**config.mk**
```make
export PLATFORM = asap7
export DESIGN_NAME = zda_emitter_flat
export DESIGN_NICKNAME = d
export VERILOG_FILES = /design/src/rtl/zda_emitter_if.sv /design/src/rtl/zda_emitter.sv /design/src/flat_wrapper.sv
export SDC_FILE = /design/constraint.sdc
export NUM_CORES = 1
export LEC_CHECK = 0
export BUFFER_PORTS_ARGS = -buffer_cell BUFx2_ASAP7_75t_R
export CAP_MARGIN = 20
export CORE_AREA = 1.2 1.2 14 14.2
export CORNER = BC
export CTS_BUF_LIST = BUFx16f_ASAP7_75t_R
export CTS_CLUSTER_DIAMETER = 25
export DETAILED_ROUTE_END_ITERATION = 8
export DIE_AREA = 0 0 15.2 15.4
export PLACE_DENSITY = 0.69
export SLEW_MARGIN = 10
export SYNTH_ARGS = -nofsm -noshare
export SYNTH_HDL_FRONTEND = slang
export SYNTH_SLANG_ARGS = --single-unit
```
**constraint.sdc**
```tcl
# times in ps, capacitances in fF
create_clock -name clock -period 430 [get_ports clock]
set_clock_uncertainty 20 [all_clocks]
set_input_delay 86 -clock clock [delete_from_list [all_inputs] [get_ports clock]]
set_output_delay 86 -clock clock [all_outputs]
set_load 2 [all_outputs]
```
**src/rtl/zda_emitter_if.sv**
```systemverilog
// Byte-stream handshake and time/date field bundle between the time registers and zda_emitter.
interface zda_if;
    logic        start;
    logic        hold;
    logic [31:0] hhmmss;
    logic [7:0]  day;
    logic [7:0]  month;
    logic [15:0] year;
    logic [7:0]  zone_h;
    logic [7:0]  zone_m;
    logic        load;
    logic [7:0]  data;
    logic        busy;
    logic        done;

    modport master (
        output start, hold, hhmmss, day, month, year, zone_h, zone_m,
        input  load, data, busy, done
    );

    modport slave (
        input  start, hold, hhmmss, day, month, year, zone_h, zone_m,
        output load, data, busy, done
    );
endinterface

```
**src/rtl/zda_emitter.sv**
```systemverilog
// Serializes one NMEA $xxZDA sentence, one byte per clock, with running XOR checksum and hold.
module zda_emitter #(
    parameter logic [15:0] TALKER = "GP"
) (
    input  logic clock,
    input  logic restart,
    zda_if.slave bus
);
    localparam int unsigned IDX_W = 6;
    localparam logic [IDX_W-1:0] LAST_IDX = IDX_W'(37);
    localparam logic [IDX_W-1:0] CS_FIRST = IDX_W'(1);
    localparam logic [IDX_W-1:0] CS_LAST  = IDX_W'(32);

    typedef enum logic {IDLE, SEND} state_e;

    state_e           state_q, state_d;
    logic [IDX_W-1:0] idx_q, idx_d, eidx_c;
    logic [7:0]       csum_q, csum_d;
    logic [7:0]       data_q, data_d;
    logic             load_q, load_d;
    logic             busy_q, busy_d;
    logic             done_q, done_d;
    logic [7:0]       byte_c;
    logic             latch_c;
    logic             emit_c;

    logic [31:0] time_q;
    logic [7:0]  day_q, month_q, zh_q, zm_q;
    logic [15:0] year_q;

    function automatic logic [7:0] dig(input logic [3:0] n);
        return 8'h30 + {4'h0, n};
    endfunction

    function automatic logic [7:0] hex(input logic [3:0] n);
        return (n < 4'd10) ? (8'h30 + {4'h0, n}) : (8'h37 + {4'h0, n});
    endfunction

    // The accept edge emits index 0 even though idx_q is stale in IDLE.
    assign eidx_c = (state_q == IDLE) ? '0 : idx_q;

    always_comb begin
        byte_c = 8'h00;
        case (eidx_c)
            6'd0:  byte_c = 8'h24;
            6'd1:  byte_c = TALKER[15:8];
            6'd2:  byte_c = TALKER[7:0];
            6'd3:  byte_c = 8'h5A;
            6'd4:  byte_c = 8'h44;
            6'd5:  byte_c = 8'h41;
            6'd6:  byte_c = 8'h2C;
            6'd7:  byte_c = dig(time_q[31:28]);
            6'd8:  byte_c = dig(time_q[27:24]);
            6'd9:  byte_c = dig(time_q[23:20]);
            6'd10: byte_c = dig(time_q[19:16]);
            6'd11: byte_c = dig(time_q[15:12]);
            6'd12: byte_c = dig(time_q[11:8]);
            6'd13: byte_c = 8'h2E;
            6'd14: byte_c = dig(time_q[7:4]);
            6'd15: byte_c = dig(time_q[3:0]);
            6'd16: byte_c = 8'h2C;
            6'd17: byte_c = dig(day_q[7:4]);
            6'd18: byte_c = dig(day_q[3:0]);
            6'd19: byte_c = 8'h2C;
            6'd20: byte_c = dig(month_q[7:4]);
            6'd21: byte_c = dig(month_q[3:0]);
            6'd22: byte_c = 8'h2C;
            6'd23: byte_c = dig(year_q[15:12]);
            6'd24: byte_c = dig(year_q[11:8]);
            6'd25: byte_c = dig(year_q[7:4]);
            6'd26: byte_c = dig(year_q[3:0]);
            6'd27: byte_c = 8'h2C;
            6'd28: byte_c = dig(zh_q[7:4]);
            6'd29: byte_c = dig(zh_q[3:0]);
            6'd30: byte_c = 8'h2C;
            6'd31: byte_c = dig(zm_q[7:4]);
            6'd32: byte_c = dig(zm_q[3:0]);
            6'd33: byte_c = 8'h2A;
            6'd34: byte_c = hex(csum_q[7:4]);
            6'd35: byte_c = hex(csum_q[3:0]);
            6'd36: byte_c = 8'h0D;
            6'd37: byte_c = 8'h0A;
            default: byte_c = 8'h00;
        endcase
    end

    always_comb begin
        state_d = state_q;
        idx_d   = idx_q;
        csum_d  = csum_q;
        data_d  = data_q;
        load_d  = 1'b0;
        done_d  = 1'b0;
        latch_c = 1'b0;
        emit_c  = 1'b0;

        case (state_q)
            IDLE: begin
                if (bus.start) begin
                    latch_c = 1'b1;
                    state_d = SEND;
                    idx_d   = '0;
                    csum_d  = '0;
                    emit_c  = 1'b1;
                end
            end
            SEND: emit_c = 1'b1;
        endcase

        // Hold freezes data and index; only load drops.
        if (emit_c && !bus.hold) begin
            load_d = 1'b1;
            data_d = byte_c;
            idx_d  = eidx_c + IDX_W'(1);
            if (eidx_c >= CS_FIRST && eidx_c <= CS_LAST) begin
                csum_d = csum_q ^ byte_c;
            end
            if (eidx_c == LAST_IDX) begin
                done_d  = 1'b1;
                state_d = IDLE;
                idx_d   = '0;
            end
        end

        busy_d = (state_d == SEND);
    end

    always_ff @(posedge clock) begin
        if (restart) begin
            state_q <= IDLE;
            idx_q   <= '0;
            csum_q  <= '0;
            data_q  <= '0;
            load_q  <= 1'b0;
            busy_q  <= 1'b0;
            done_q  <= 1'b0;
        end else begin
            state_q <= state_d;
            idx_q   <= idx_d;
            csum_q  <= csum_d;
            data_q  <= data_d;
            load_q  <= load_d;
            busy_q  <= busy_d;
            done_q  <= done_d;
        end
    end

    // Field snapshot; only read while a sentence is in flight.
    always_ff @(posedge clock) begin
        if (latch_c) begin
            time_q  <= bus.hhmmss;
            day_q   <= bus.day;
            month_q <= bus.month;
            year_q  <= bus.year;
            zh_q    <= bus.zone_h;
            zm_q    <= bus.zone_m;
        end
    end

    assign bus.load = load_q;
    assign bus.data = data_q;
    assign bus.busy = busy_q;
    assign bus.done = done_q;
endmodule

```
**src/flat_wrapper.sv**
```systemverilog
// flat-port wrapper written by rule: the top's interface ports become plain ports
module zda_emitter_flat 
#(
    parameter logic [15:0] TALKER = "  "
)
  (clock, restart, bus_start, bus_hold, bus_hhmmss, bus_day, bus_month, bus_year, bus_zone_h, bus_zone_m, bus_load, bus_data, bus_busy, bus_done);
  zda_if bus_i ();
  input  logic clock;
  input  logic restart;
  input wire logic [$bits(bus_i.start)-1:0] bus_start;
  input wire logic [$bits(bus_i.hold)-1:0] bus_hold;
  input wire logic [$bits(bus_i.hhmmss)-1:0] bus_hhmmss;
  input wire logic [$bits(bus_i.day)-1:0] bus_day;
  input wire logic [$bits(bus_i.month)-1:0] bus_month;
  input wire logic [$bits(bus_i.year)-1:0] bus_year;
  input wire logic [$bits(bus_i.zone_h)-1:0] bus_zone_h;
  input wire logic [$bits(bus_i.zone_m)-1:0] bus_zone_m;
  output wire logic [$bits(bus_i.load)-1:0] bus_load;
  output wire logic [$bits(bus_i.data)-1:0] bus_data;
  output wire logic [$bits(bus_i.busy)-1:0] bus_busy;
  output wire logic [$bits(bus_i.done)-1:0] bus_done;
  assign bus_i.start = bus_start;
  assign bus_i.hold = bus_hold;
  assign bus_i.hhmmss = bus_hhmmss;
  assign bus_i.day = bus_day;
  assign bus_i.month = bus_month;
  assign bus_i.year = bus_year;
  assign bus_i.zone_h = bus_zone_h;
  assign bus_i.zone_m = bus_zone_m;
  assign bus_load = bus_i.load;
  assign bus_data = bus_i.data;
  assign bus_busy = bus_i.busy;
  assign bus_done = bus_i.done;
  zda_emitter #(.TALKER(TALKER)) u_core (.clock(clock), .restart(restart), .bus(bus_i));
endmodule
```
==> Flow_metrics.wiki <==
{| class="wikitable"
! Metric !! Value
|-
| Pwr per Cell Area || 10750 mW/mm2
|-
| Number of buffers inserted by hold repair at cts || 0
|-
| Total nets after synthesis || 712
|-
| Worst Path Buf+Inv || 1
|-
| Dpl cells || 776
|-
| DRC viols || 0
|-
| Maximum number of pins on one net before global-route repair || 94
|-
| Critical path launch point || u_core.state_q
|-
| Number of sinks driven by the clock tree || 104
|-
| Path category of the worst min-delay check || reg2reg
|-
| Hold_sp || u_core.bus.data[3]
|-
| Signal arrival time at the worst endpoint || 341 ps
|-
| Seq/Total Area, Yosys || 38.47%
|-
| Number of buffers added by the clock tree synthesis step || 9
|-
| Ratio of cells with drive above 1 in the final layout || 27.22%
|-
| Overall routing resource usage || 9.604%
|-
| Synthesized cell area || 78.83 um2
|-
| Vias after detailed routing || 6100
|-
| Crit-path cells || BUFx3 -> OR3x1 -> OA33x2 -> AND5x1 -> AND5x1 -> AND2x2 -> AO221x1
|-
| Port Buf Inserts || 93
|-
| Final-stage net count || 777
|-
| Clock latency on the worst-skew pair || 40 ps
|-
| Setup slack after placement || 103.3 ps
|-
| Number of cell rows || 47
|-
| Static leakage power || 53.61 nW
|-
| Clock transition time at the flip-flop clock pins of the worst setup and hold paths || 10 ps
|-
| Htree depth || 3
|-
| Startpoint type of the worst setup path || register
|-
| Top cell by count, worst path || AND5x1_ASAP7_75t_R
|-
| Via count of the first global-routing pass || 5686
|-
| Worst flop-to-flop path startpoint || u_core.state_q
|-
| Peak ir drop on the vdd network || 0.004379 V
|-
| Max_cap viols || 0
|-
| Cts repair resizes || 0
|-
| Post-layout worst setup margin || 100.2 ps
|-
| Deepest clock path buffer count || 2
|-
| Num ports || 95
|-
| RSZ-0062 raised after global routing || false
|-
| Aggregate negative setup slack || 0 ps
|-
| Overflow left after global routing || 0
|-
| Largest fanout of any net on the critical path || 24
|-
| Final weighted congestion in routability-driven placement || 0.6189
|-
| Highest-count cells in the layout ignoring fill and taps || DFFHQNx1_ASAP7_75t_R, NOR2x1_ASAP7_75t_R, AO21x1_ASAP7_75t_R, BUFx2_ASAP7_75t_R, INVx1_ASAP7_75t_R
|-
| Wire length of the first global-routing pass || 2.893 mm
|-
| Mean instance size in the synthesized netlist || 0.1255 um2
|-
| Routed via count divided by cell count || 7.702
|-
| Total count of max-transition violations in the final report || 0
|-
| Starting density of the core || 48.75%
|-
| Area of the die || 234.1 um2
|-
| FF+latch count, synth || 104
|-
| Area of the core || 161.7 um2
|-
| Normalized max-slew margin || 12.42%
|-
| Area Overhead vs Synth || 12.37%
|-
| Cells after synthesis || 628
|-
| Avg WL per Cell || 2.362 um
|-
| Final period utilization || 76.70%
|-
| Slew at the pin closest to its max-slew limit || 280.3 ps
|-
| Post-CTS setup repair buffer count || 0
|-
| Clock tree from TritonCTS || done
|-
| Achievable clock frequency || 3032 MHz
|-
| Cell class contributing the biggest share of worst-path delay || simple AND/OR/NAND/NOR gates
|-
| Time the worst path needs with I/O delays and setup || 329.8 ps
|-
| Kind of capture point of the worst setup path || register
|-
| Yosys warning count || 1
|-
| Most common library cell in the layout ignoring fill and taps || DFFHQNx1_ASAP7_75t_R
|-
| Die extent in y || 15.40 um
|-
| Required time at the endpoint of the critical path || 441 ps
|-
| Post-route ant nets || 0
|-
| Final setup fails || 0
|-
| Count of placed standard cells in the final layout, fillers left out || 792
|-
| Count of distinct cell types in the synthesized netlist || 46
|-
| Category of the most critical setup path || reg2reg
|-
| Endpoints failing hold || 0
|-
| Die X-Extent || 15.20 um
|-
| Half-perimeter wire length after detailed placement || 1.447 mm
|-
| Ant. Diodes || 0
|-
| Aggregate routed wire length || 1.871 mm
|-
| Maximum single-stage delay on the critical path || 60 ps
|-
| Initial DRC count || 223
|-
| Master cell of the clock root buffer || BUFx16f_ASAP7_75t_R
|-
| 1st-pass router iterations || 4
|-
| Crit-path slowest cell || OR3x1_ASAP7_75t_R
|-
| Outcome || finished, final reports clean
|}
-- worst register-to-register path, stage delays in order, from the launching register on --
cell,delay [ps]
DFFHQNx1_ASAP7_75t_R,58
BUFx3_ASAP7_75t_R,38
OR3x1_ASAP7_75t_R,65
OA33x2_ASAP7_75t_R,43
AND5x1_ASAP7_75t_R,29
AND5x1_ASAP7_75t_R,35
AND2x2_ASAP7_75t_R,18
AO221x1_ASAP7_75t_R,17
-- power breakdown --
part	internal, mW	switching, mW	total (mW)
combinational	0.0696	0.0630	0.133
sequential	0.422	0.0355	0.458
clock	0.216	0.145	0.362
-- metrics by stage --
step / hold WS (ps) / instance area [um2] / power, mW / utilization [%]
floorplan: 19.08 / 78.83 / 0.5674 / -
global placement: 21.30 / 84.99 / 0.5981 / 52.55
detailed placement: 20.34 / 84.99 / 0.5988 / 52.55
CTS: 21.13 / 88.59 / 0.9555 / 54.78
global route: 23.04 / 88.59 / 0.9754 / 54.78
finish: 20.51 / 88.59 / 0.9523 / 54.78
-- sequential cells by signal (all words and copies together) (netlist names) --
| signal | count |
|---|---|
| u_core.bus.done | 1 |
| u_core.zm_q | 8 |
| u_core.zh_q | 8 |
| u_core.month_q | 8 |
| u_core.csum_q | 8 |
| u_core.idx_q | 6 |
| u_core.time_q | 32 |
| u_core.bus.data | 7 |
| u_core.state_q | 1 |
| u_core.year_q | 16 |
| u_core.day_q | 8 |
| u_core.bus.load | 1 |
-- Yosys cell counts (all sizes together) --
master,count,area [um2]
OR2,6,0.6124
OR4,14,1.429
AO31,1,0.2333
AND5,10,1.166
OA33,15,2.187
AO33,10,1.458
NOR2,98,8.631
AO21,96,8.398
DFFHQN,104,30.33
NOR3,1,0.1604
AND2,13,1.196
AO32,10,1.166
OAI21,3,0.3499
BUF,44,3.922
INV,68,3.076
OR3,37,3.266
OA21,7,0.7144
OR5,11,1.283
OA31,1,0.2187
AND3,16,1.414
AOI211,3,0.5249
AO221,4,0.5832
NAND2,15,1.312
XNOR2,4,0.6415
TIELO,1,0.04374
AND4,8,0.8311
AO22,3,0.3937
AOI22,2,0.2916
AOI21,6,0.6998
OA22,3,0.4374
NAND3,2,0.3208
OAI22,5,0.7290
OA211,7,0.8165
-- cells by family after synthesis --
logic type	Yosys count	synth area share [%]
AND/OR/NAND/NOR	231	27.43
buffers and inverters	112	8.877
AO/OA/AOI/OAI	176	24.36
flip-flops	104	38.47
other	1	0.05548
XOR/XNOR	4	0.8138
-- final timing paths --
| check | endpoint | slack, ps | depth (start not counted) |
|---|---|---|---|
| worst max-delay path | u_core.csum_q[3] | 100 | 7 |
| worst min-delay path | u_core.bus.data[3] | 21 | 1 |
| worst max register to register | u_core.csum_q[3] | 100 | 7 |
| worst min register to register | u_core.bus.data[3] | 21 | 1 |
-- layout make-up --
class | count | area, um2
Tap cell | 94 | 2.741
Multi-Input combinational cell | 411 | 41.52
Fill cell | 870 | 73.13
Sequential cell | 104 | 30.33
Timing Repair Buffer | 98 | 7.275
Clock inverter | 6 | 0.3937
Inverter | 68 | 3.076
Clock buffer | 10 | 3.208
Tie cell | 1 | 0.04374
-- routing by layer --
metal / vias up / track usage [%] / wire [um]
M1: 2370 / - / -
M7: - / 0 / 0
M4: 109 / 3.379 / 216
M6: 0 / 0 / 0
M5: 2 / 4.161 / 118
M3: 476 / 19.15 / 898
M2: 3143 / 20.23 / 637
Power figures use the tool's default switching activity.
